==> src/rtl/mmio_uart_tx.sv <==
// Memory-mapped 8N1 UART transmitter with a small byte FIFO on the CPU data-memory port.
// Define UART_PARITY_EN to insert an even-parity bit between the data bits and the stop bit.
module mmio_uart_tx #(
    parameter logic [31:0] BASE_ADDR = 32'h0000_7F00,
    parameter int          CLK_DIV   = 868,
    parameter int          FIFO_AW   = 2
) (
    input  logic        clk,
    input  logic        rst_n,
    input  logic        mem_we,
    input  logic        mem_read,
    input  logic [31:0] mem_wa,
    input  logic [31:0] mem_din,
    output logic        sel,
    output logic [31:0] rdata,
    output logic        txd,
    output logic        tx_busy
);

    localparam int                 DEPTH     = 1 << FIFO_AW;
    localparam logic [FIFO_AW:0]   DEPTH_CNT = DEPTH[FIFO_AW:0];
    localparam logic [15:0]        BAUD_LAST = 16'(CLK_DIV - 1);

    localparam logic [2:0] ST_IDLE   = 3'd0;
    localparam logic [2:0] ST_START  = 3'd1;
    localparam logic [2:0] ST_DATA   = 3'd2;
    localparam logic [2:0] ST_STOP   = 3'd4;
`ifdef UART_PARITY_EN
    localparam logic [2:0] ST_PARITY = 3'd3;
    localparam logic       PARITY_FLAG = 1'b1;
`else
    localparam logic       PARITY_FLAG = 1'b0;
`endif

    localparam logic [1:0] OFF_TXDATA  = 2'd0;
    localparam logic [1:0] OFF_STATUS  = 2'd1;
    localparam logic [1:0] OFF_TXCOUNT = 2'd2;

    logic [7:0]         fifo_mem [DEPTH];
    logic [FIFO_AW-1:0] wr_ptr;
    logic [FIFO_AW-1:0] rd_ptr;
    logic [FIFO_AW:0]   fifo_cnt;
    logic               fifo_full;
    logic               fifo_empty;
    logic [2:0]         cnt3;

    logic [2:0]  state;
    logic [2:0]  state_nxt;
    logic [15:0] baud_cnt;
    logic        baud_done;
    logic [2:0]  bit_idx;
    logic [7:0]  shreg;
    logic        txd_q;
    logic        txd_nxt;
    logic        busy_q;
    logic        overflow;
    logic [31:0] tx_count;

    logic [1:0]  reg_off;
    logic        wr_hit;
    logic        push_req;
    logic        push_ok;
    logic        pop;
    logic        ovf_set;
    logic        ovf_clr;
    logic [31:0] status;
    logic        unused_bits;

`ifdef UART_PARITY_EN
    function automatic logic even_parity(input logic [7:0] b);
        return ^b;
    endfunction
`endif

    assign unused_bits = ^{mem_wa[1:0], mem_din[31:8]};

    // Address decode and write strobes
    assign sel        = (mem_wa[31:4] == BASE_ADDR[31:4]);
    assign reg_off    = mem_wa[3:2];
    assign wr_hit     = mem_we && sel;
    assign fifo_full  = (fifo_cnt == DEPTH_CNT);
    assign fifo_empty = (fifo_cnt == '0);
    assign cnt3       = 3'(fifo_cnt);
    assign pop        = (state == ST_IDLE) && !fifo_empty;
    assign push_req   = wr_hit && (reg_off == OFF_TXDATA);
    // A pop in the same cycle frees a slot, so a full FIFO still accepts the byte.
    assign push_ok    = push_req && (!fifo_full || pop);
    assign ovf_set    = push_req && !push_ok;
    assign ovf_clr    = wr_hit && (reg_off == OFF_STATUS) && mem_din[3];
    assign baud_done  = (baud_cnt == BAUD_LAST);

    assign status = {24'd0, PARITY_FLAG, cnt3, overflow, busy_q, fifo_empty, fifo_full};

    always_comb begin
        rdata = '0;
        if (mem_read && sel) begin
            case (reg_off)
                OFF_STATUS:  rdata = status;
                OFF_TXCOUNT: rdata = tx_count;
                default:     rdata = '0;
            endcase
        end
    end

    // FIFO storage is data only; pointers and count carry the reset
    always_ff @(posedge clk) begin
        if (push_ok) begin
            fifo_mem[wr_ptr] <= mem_din[7:0];
        end
        if (pop) begin
            shreg <= fifo_mem[rd_ptr];
        end
    end

    always_ff @(posedge clk) begin
        if (!rst_n) begin
            wr_ptr   <= '0;
            rd_ptr   <= '0;
            fifo_cnt <= '0;
            overflow <= 1'b0;
        end else begin
            if (push_ok) begin
                wr_ptr <= wr_ptr + 1'b1;
            end
            if (pop) begin
                rd_ptr <= rd_ptr + 1'b1;
            end
            case ({push_ok, pop})
                2'b10:   fifo_cnt <= fifo_cnt + 1'b1;
                2'b01:   fifo_cnt <= fifo_cnt - 1'b1;
                default: fifo_cnt <= fifo_cnt;
            endcase
            if (ovf_set) begin
                overflow <= 1'b1;
            end else if (ovf_clr) begin
                overflow <= 1'b0;
            end
        end
    end

    // Frame sequencer
    always_comb begin
        state_nxt = state;
        case (state)
            ST_IDLE: begin
                if (pop) state_nxt = ST_START;
            end
            ST_START: begin
                if (baud_done) state_nxt = ST_DATA;
            end
            ST_DATA: begin
`ifdef UART_PARITY_EN
                if (baud_done && (bit_idx == 3'd7)) state_nxt = ST_PARITY;
`else
                if (baud_done && (bit_idx == 3'd7)) state_nxt = ST_STOP;
`endif
            end
`ifdef UART_PARITY_EN
            ST_PARITY: begin
                if (baud_done) state_nxt = ST_STOP;
            end
`endif
            ST_STOP: begin
                if (baud_done) state_nxt = ST_IDLE;
            end
            default: state_nxt = ST_IDLE;
        endcase
    end

    // txd follows the current state one cycle later, so every bit keeps a full CLK_DIV period.
    always_comb begin
        txd_nxt = 1'b1;
        case (state)
            ST_START:  txd_nxt = 1'b0;
            ST_DATA:   txd_nxt = shreg[bit_idx];
`ifdef UART_PARITY_EN
            ST_PARITY: txd_nxt = even_parity(shreg);
`endif
            default:   txd_nxt = 1'b1;
        endcase
    end

    always_ff @(posedge clk) begin
        if (!rst_n) begin
            state    <= ST_IDLE;
            baud_cnt <= '0;
            bit_idx  <= '0;
            txd_q    <= 1'b1;
            busy_q   <= 1'b0;
            tx_count <= '0;
        end else begin
            state  <= state_nxt;
            txd_q  <= txd_nxt;
            busy_q <= (state_nxt != ST_IDLE);
            if ((state == ST_IDLE) || baud_done) begin
                baud_cnt <= '0;
            end else begin
                baud_cnt <= baud_cnt + 16'd1;
            end
            if (pop) begin
                bit_idx <= '0;
            end else if ((state == ST_DATA) && baud_done) begin
                bit_idx <= bit_idx + 3'd1;
            end
            if ((state == ST_STOP) && baud_done) begin
                tx_count <= tx_count + 32'd1;
            end
        end
    end

    assign txd     = txd_q;
    assign tx_busy = busy_q;

endmodule

==> config.mk <==
export PLATFORM = asap7
export DESIGN_NAME = mmio_uart_tx
export DESIGN_NICKNAME = d
export VERILOG_FILES = /design/src/rtl/mmio_uart_tx.sv
export SDC_FILE = /design/constraint.sdc
export NUM_CORES = 1
export LEC_CHECK = 0
export ABC_AREA = 1
export BUFFER_PORTS_ARGS = -buffer_cell BUFx2_ASAP7_75t_R
export CORE_ASPECT_RATIO = 0.5
export CORE_MARGIN = 1.5
export CORE_UTILIZATION = 37
export CORNER = BC
export CTS_CLUSTER_DIAMETER = 40
export DETAILED_ROUTE_END_ITERATION = 6
export MAX_ROUTING_LAYER = M5
export PLACE_DENSITY = 0.65
export SLEW_MARGIN = 20
export SYNTH_ARGS = -nofsm -noshare
export SYNTH_HDL_FRONTEND = slang
export SYNTH_SLANG_ARGS = --single-unit
==> constraint.sdc <==
# times in ps, capacitances in fF
create_clock -name clk -period 360 [get_ports clk]
set_clock_uncertainty 20 [all_clocks]
set_input_delay 72 -clock clk [delete_from_list [all_inputs] [get_ports clk]]
set_output_delay 72 -clock clk [all_outputs]
set_load 2 [all_outputs]
Word level (Yosys, flattened, before mapping)

Memory sizes are Yosys's and may differ from the RTL's. A register that Yosys moved wholly into a read port is not among the register bits.
Cells that the tools add are included.

Bits in registers: 64
Memories kept: 1
Bits in writable memories: 32
Input bits: 68
Output and inout bits: 35
Logic and storage cells: 70

Order comparisons: 1
Equal/unequal tests: 11
Reduce and logical (&&, ||, !) cells: 24
Bitwise logic cells: 1
Muxes and demuxes: 15
Add/sub/neg operators: 7

Memories:

| memory   | depth | bits a word | read ports | clocked after memory_dff | write ports | line | text |
|---|---|---|---|---|---|---|---|
| fifo_mem | 4     | 8           | 1          | 1                        | 1           | 39   | `logic [7:0] fifo_mem [DEPTH];` |

Operators with widths:

| cell                                                                     | number |
|---|---|
| 32-bit case mux with 2 select lines                                      | 1 |
| 32-bit by 1-bit adder with 32-bit output (second input constant)         | 1 |
| 32-bit 2-to-1 mux                                                        | 1 |
| 28-bit by 11-bit equality test with 1-bit output (second input constant) | 1 |
| 16-bit by 1-bit adder with 16-bit output (second input constant)         | 1 |
| 16-bit by 10-bit equality test with 1-bit output (second input constant) | 1 |
| 3-bit 2-to-1 mux                                                         | 4 |
| 3-bit case mux with 4 select lines                                       | 1 |
| 1-bit logical AND                                                        | 11 |
| 3-bit equality test (second input constant)                              | 3 |
| 3-bit by 1-bit adder with 3-bit output (second input constant)           | 2 |
| 3-bit zero test                                                          | 2 |
| 3-bit case mux with 2 select lines                                       | 1 |
| 1-bit 2-to-1 mux                                                         | 5 |
| 2-bit by 1-bit adder with 2-bit output (second input constant)           | 2 |
| 2-bit by 1-bit equality test with 1-bit output (second input constant)   | 2 |
| 2-bit equality test (second input constant)                              | 2 |
| 3-bit by 4-bit < comparator with 1-bit output (second input constant)    | 1 |
| 2-bit nonzero test                                                       | 2 |
| 2-bit OR reduction                                                       | 2 |
| 1-bit binary-select mux with 3-bit select                                | 1 |
| 3-bit by 1-bit equality test with 1-bit output (second input constant)   | 1 |
| 3-bit by 2-bit equality test with 1-bit output (second input constant)   | 1 |
| 1-bit zero test                                                          | 3 |
| other kinds (6)                                                          | 7 |

Logic depth before layout (Yosys ltp)

Gate-level depths: netlist (run 1).

Word-level depth: 8
Depth in mapped cells: 13
Depth with buffers taken out: 12

Worst setup path after synthesis (run 1)

OpenSTA, ideal clock, no wires.

Path type: in2out
Start point: input mem_wa[28]
End point: output rdata[10]
Arrival time: 191.7 ps
Stages on the path: 7
Data required time: 268.0 ps
Path slack: 76.3 ps
Buffers on the path: 1
Path through: NOR2x1 > AND2x4 > NAND2x2 > NOR2x2 > AND3x1 > BUFx2 > AND3x1

Cells in the longest elaborated chain, start to end: 3

Ends and longest elaborated chain:

| item                                             | line | text |
|---|---|---|
| start, declared                                  | 12   | `input logic [31:0] mem_wa,` |
| 28-bit by 11-bit equality test with 1-bit output | 78   | `assign sel = (mem_wa[31:4] == BASE_ADDR[31:4]);` |
| 1-bit logical AND                                | 96   | `if (mem_read && sel) begin` |
| 32-bit 2-to-1 mux                                | 96   |  |
| end, declared                                    | 15   | `output logic [31:0] rdata,` |

No other way between the ends.

Worst setup path after layout (run 1)

Start point: input mem_wa[28]
End point: output rdata[25]

The elaborated chain is that of the path after synthesis.

==> impl_metrics.ini, run 1 <==
[floorplanning]
io_pins = 103
die-width_um = 24.84
fp-row-count = 40
core_um2 = 235.6
start_util_pct = 37.45
die-area_um2 = 345.8
die_h_um = 13.92

[setup_path]
crit_type = in2out
path_max_fanout = 32
start_kind = primary input
crit_required_ps = 268
arrival_ps = 234
crit_path_end_kind = output port

[synthesis]
synthXorXnorAreaFrac_pct = 1.454
synth-simple-area-share_pct = 34.52
synthDistinctLibCells = 37
synth_compound_area_share_pct = 21.25
syn_nets = 820
avgSynthCellArea_um2 = 0.1173
yosysTopAreaCell = DFFHQNx1
synth_top_cells_by_area = DFFHQNx1 (34%), NOR2x1 (9.0%), AO21x1 (7.6%), AND3x1 (7.1%), INVx1 (5.8%)
yosys_warnings = 1
synth_comb_area_leader = simple AND/OR/NAND/NOR gates
synth_area_um2 = 88.24
yosysSeqAreaShare_pct = 34.37
synthCells = 752
synth-seq-cells = 104
synthAdderAreaFrac_pct = 0
synth.top_cell.area_share_pct = 34.37

[sta]
rsz0062_at_grt = no
clock.fmax_ghz = 3.070
slew_headroom_pct = 58.58
setup_viol = 0
period_minus_slack_ps = 325.7
finalHoldViolations = 0
fin_crit_sh_pct = 90.48
tightest_slew_ps = 132.5
setup_tns_ps = 0
drv_slew = 0

[final_layout]
final_design_area_no_fill_um2 = 97.76
area_growth_syn_to_layout_pct = 10.79
fillers = 1178
fin_util_pct = 41.49
drive_above_1_share_pct = 24.91
layout.nets = 886
antennaDiodeCount = 0

[global_route]
grt_pass1_vias = 5832
track_usage_pct = 7.443
globalRouteOverflowTotal = 0
grt_max_degree = 33
grt_pass1_wl_um = 2629

[power_and_ir_drop]
clock_power_share_pct = 30.5
p_seq_share_pct = 44.5
combPwrFrac_pct = 25.0
switching_share_pct = 31.33
power.internal_mw = 0.8112
p_sw_mw = 0.3701
ir_worst_vdd_uv = 4927
powerDensity_nw_per_um2 = 12080
leakagePower_nw = 61.60

[placed_design]
numPortBuffers = 76
gp_congestion = 0.5949
dp_hpwl_um = 1203
placed_cell_area_um2 = 94.48

[detailed_routing]
post_drt_wl_per_cell_um = 1.769
drt-total-wl_um = 1597
vias = 6014
drt-pass1-iter-count = 4
ant_nets = 0
drt_iter0_drc = 119
drc_errors = 0
vias_per_cell = 6.660

[clock_tree]
cts_tree = done
cts_made_buffers = 9
cts_sinks = 104
clk_path_buf_depth = 2
clk_latency_ps = 45
root_buffer = BUFx8
cts_resized = 0
postCtsHoldBufs = 0
htree_levels = 3
path_clk_slew_ps = 16
cts_setup_buffers = 0

[status]
outcome = completed

[run]
drv_cap = 0

[worst_hold_path]
hp-class = reg2reg
## layout make-up
cell class,instances,area [um2],share of cell area (%)
Inverter,118,5.176,5.295
Tap cell,80,2.333,2.386
Multi-Input combinational cell,502,50.49,51.65
Clock buffer,11,2.245,2.297
Clock inverter,5,1.035,1.059
Sequential cell,104,30.33,31.02
Timing Repair Buffer,83,6.153,6.294
## path summary, 6_finish.rpt
kind / start / to / slack, ps / depth (start not counted)
worst max-delay path: mem_wa[28] / rdata[25] / 34 / 9
worst min-delay path: shreg[0] / shreg[0] / 15 / 1
worst max register to register: baud_cnt[8] / baud_cnt[13] / 93 / 9
worst min register to register: shreg[0] / shreg[0] / 15 / 1
## through the flow
step                      setup slack [ps]  total power, mW  instances  hold slack (ps)
after global placement               38.86           0.8362        887            14.56
final                                34.27            1.181        903            14.68
after detailed placement             37.53           0.8388        887            14.61
after floorplan                      76.33           0.7990        752            13.34
after CTS                            37.25            1.189        903            14.85
after global routing                 29.03            1.216        903            16.34
## synth_stat cells (all sizes together)
| master | count |
|---|---|
| AND2 | 43 |
| AND3 | 72 |
| AND4 | 9 |
| AND5 | 2 |
| AO21 | 78 |
| AO22 | 5 |
| AO221 | 5 |
| AO32 | 2 |
| AOI21 | 27 |
| BUF | 28 |
| DFFHQN | 104 |
| INV | 118 |
| NAND2 | 61 |
| NAND3 | 11 |
| NOR2 | 101 |
| NOR3 | 3 |
| OA21 | 24 |
| OA211 | 1 |
| OAI21 | 38 |
| OAI22 | 1 |
| OR2 | 2 |
| OR3 | 2 |
| OR4 | 7 |
| XNOR2 | 1 |
| XOR2 | 7 |
## logic make-up after synthesis
logic type,count (synthesis)
AND/OR/NAND/NOR,313
AO/OA/AOI/OAI,181
flip-flops,104
buffers and inverters,146
XOR/XNOR,8
## metal layers
layer / GRT usage (%) / routed length (um)
M7: - / 0
M6: - / 0
M5: 2.065 / 84
M4: 1.671 / 84
M2: 13.14 / 689
M3: 11.05 / 739
## layout by cell type (no fill, tap or decap), types with 2 or more instances in the layout
master    Yosys  final
NAND2x1      50     50
NAND3x1       9      9
AO32x1        2      2
NOR2x1       91     91
AND3x1       72     72
OA21x2       24     24
AND4x1        9      9
AND5x1        2      2
BUFx2        22     76
BUFx3         3      7
AO22x1        5      5
AND2x2       41     41
NAND2x2      11     11
BUFx8         0      9
OR4x1         6      6
DFFHQNx1    104    104
XOR2x2        7      7
INVx1       117    117
AO21x1       77     77
OR2x2         2      2
NOR2x2       10     10
AND2x4        2      2
AOI21x1      27     27
NAND3x2       2      2
OAI21x1      38     38
AO221x1       5      5
NOR3x1        2      2
## state kept, by name, summed over array words and instances, names as in the netlist, 3 cells and up
signal    flops
state         3
tx_count     32
fifo_mem     32
shreg         8
baud_cnt     16
bit_idx       3
cnt3          3
## critical path, cell delays in order
cell and delay (ps):
BUFx2 11, NOR2x1 11, AND2x4 17, NAND2x2 7
NOR2x2 12, AND3x1 19, BUFx3 27, AND3x1 27
BUFx2 16
## power by group through the flow
stage | Clock (mW) | Combinational [mW] | Sequential (mW)
floorplan | 0 | 0.269 | 0.530
global placement | 0 | 0.295 | 0.541
detailed placement | 0 | 0.297 | 0.542
CTS | 0.366 | 0.297 | 0.526
global route | 0.379 | 0.310 | 0.527
finish | 0.361 | 0.295 | 0.526
(Power assumes the default switching activity.)
==> run 2: changes to the inputs <==
--- a/config.mk
+++ b/config.mk
@@ -12,4 +12,5 @@
 export CORE_UTILIZATION = 37
 export CORNER = BC
+export CTS_BUF_LIST = BUFx2_ASAP7_75t_R
 export CTS_CLUSTER_DIAMETER = 40
 export DETAILED_ROUTE_END_ITERATION = 6
==> constraint.sdc (replaced) <==
# times in ps, capacitances in fF
create_clock -name clk -period 360 [get_ports clk]
set_clock_uncertainty 20 [all_clocks]
set_input_delay 18 -clock clk [delete_from_list [all_inputs] [get_ports clk]]
set_output_delay 18 -clock clk [all_outputs]
set_load 2 [all_outputs]
==> impl_metrics.ini, run 2 (synthesis gave the netlist of run 1 again) <==
[status]
outcome = completed

[setup_path]
r2r-end = baud_cnt[13]
slowest_stage = DFFHQNx1
reg2reg_from = baud_cnt[0]
crit_path_cell_trace = NOR2x2 -> AND2x2 -> NAND2x1 -> NOR2x2 -> INVx1 -> AND3x1 -> INVx1 -> AO21x1 -> AOI21x1
arrival_ps = 296
max_stage_delay_ps = 54
path_max_fanout = 14
startpoint = baud_cnt[0]
crit_path_end_kind = register
start_kind = register
ff2ff_setup_slack_ps = 89
cp-endpoint = baud_cnt[13]
crit_required_ps = 384
crit_type = reg2reg
worst_r2r_path_depth = 9

[power_and_ir_drop]
powerDensity_nw_per_um2 = 10630
ir_worst_vdd_uv = 3892
leakagePower_nw = 62.51

[sta]
slew_headroom_pct = 49.72
setup_tns_ps = 0
period_minus_slack_ps = 271.5
drv_slew = 0
tightest_slew_ps = 160.9
clock.fmax_ghz = 3.683
setup_viol = 0
rsz0062_at_grt = no
finalHoldViolations = 0
fin_crit_sh_pct = 75.41

[global_route]
track_usage_pct = 7.497
grt_max_degree = 33
grt_use_m2_pct = 13.08
globalRouteOverflowTotal = 0
m4_usage_pct = 1.638
grt_busiest_layer = M2
grt_pass1_vias = 5992
use_m3_pct = 11.72
grt_pass1_wl_um = 2702

[detailed_routing]
drt-total-wl_um = 1625
wl_m2_um = 690
drt_iter0_drc = 98
post_drt_wl_per_cell_um = 1.709
vias = 6203
drc_errors = 0
drt-pass1-iter-count = 4
vias_per_cell = 6.523
dr_wl_m4_um = 80
wl_m3_um = 788
ant_nets = 0

[final_layout]
final_cell_mix = BUFx2 (134), INVx1 (117), DFFHQNx1 (104)
antennaDiodeCount = 0
reg_top3 = fifo_mem (32), tx_count (32), baud_cnt (16)
layout.nets = 934
final_common_cell = BUFx2
final_design_area_no_fill_um2 = 99.60
area_growth_syn_to_layout_pct = 12.87
drive_above_1_share_pct = 29.05
fillers = 1255

[placed_design]
gp_congestion = 0.5908
numPortBuffers = 76
placed_cell_area_um2 = 94.39
dp_hpwl_um = 1205

[floorplanning]
die-area_um2 = 345.8
io_pins = 103
fp-row-count = 40
die-width_um = 24.84
die_h_um = 13.92
start_util_pct = 37.45
core_um2 = 235.6

[clock_tree]
root_buffer = BUFx2
cts_sinks = 104
cts_tree = done
path_clk_slew_ps = 44
htree_levels = 3
cts_resized = 0
cts_setup_buffers = 0
cts_made_buffers = 9
clk_path_buf_depth = 2
clk_latency_ps = 56

[worst_hold_path]
hp-class = in2reg
hold_path_startpoint = mem_wa[3]

[run]
drv_cap = 0
[run 2: where the power goes]
part           internal [mW]  leakage (nW)  switching, mW
Clock                 0.0548          1.02          0.174
Combinational          0.142          44.8          0.163
Sequential             0.493          16.7         0.0316
Total                  0.690          62.5          0.369
[run 2: layout make-up]
cell class,count,area (um2),area share [%]
multi-input combinational,502,50.49,50.70
inverter,118,5.176,5.197
sequential,104,30.33,30.45
clock buffer,9,0.6561,0.6588
clock inverter,7,0.9769,0.9808
tap,80,2.333,2.342
timing repair buffer,131,9.637,9.676
[run 2: what timing repair did]
action | CTS | global route
hold buffers | 46 | 3
hold endpoints to repair | 56 | 3
setup endpoints to repair | 0 | 0
[run 2: worst max-delay path: cells and delay by family (launching register included)]
kind	cells	cell delay (ps)
DFF	1	54
AOI/OAI and AO/OA	2	31
and+or+nand+nor	5	113
buffers and inverters	2	39
[run 2: worst min-delay path by stage]
| stage | end | cells after the start |
|---|---|---|
| 2_1_floorplan | fifo_mem[1][0] | 2 |
| 3_3_place_gp | shreg[0] | 1 |
| 3_5_place_dp | shreg[0] | 1 |
| 4_1_cts | fifo_mem[1][4] | 7 |
| 5_1_grt | fifo_mem[0][3] | 6 |
| 6_report | wr_ptr[0] | 7 |
[run 2: stage by stage]
step	setup slack (ps)	hold slack, ps	utilization [%]	total power [mW]	instances
6_report	88.51	1.772	42.27	1.059	951
2_1_floorplan	121.6	7.068	-	0.7990	752
4_1_cts	86.66	0.02848	42.18	1.063	948
3_3_place_gp	93.30	14.73	40.06	0.8360	886
5_1_grt	77.91	0.4290	42.27	1.093	951
3_5_place_dp	92.40	15.24	40.06	0.8386	886
[run 2: routing by layer]
layer	part of all wire, %	up-vias
M1	-	2666
M2	42	3261
M6	0	0
M4	4.9	70
M7	0	-
M5	4.1	0
M3	48	206
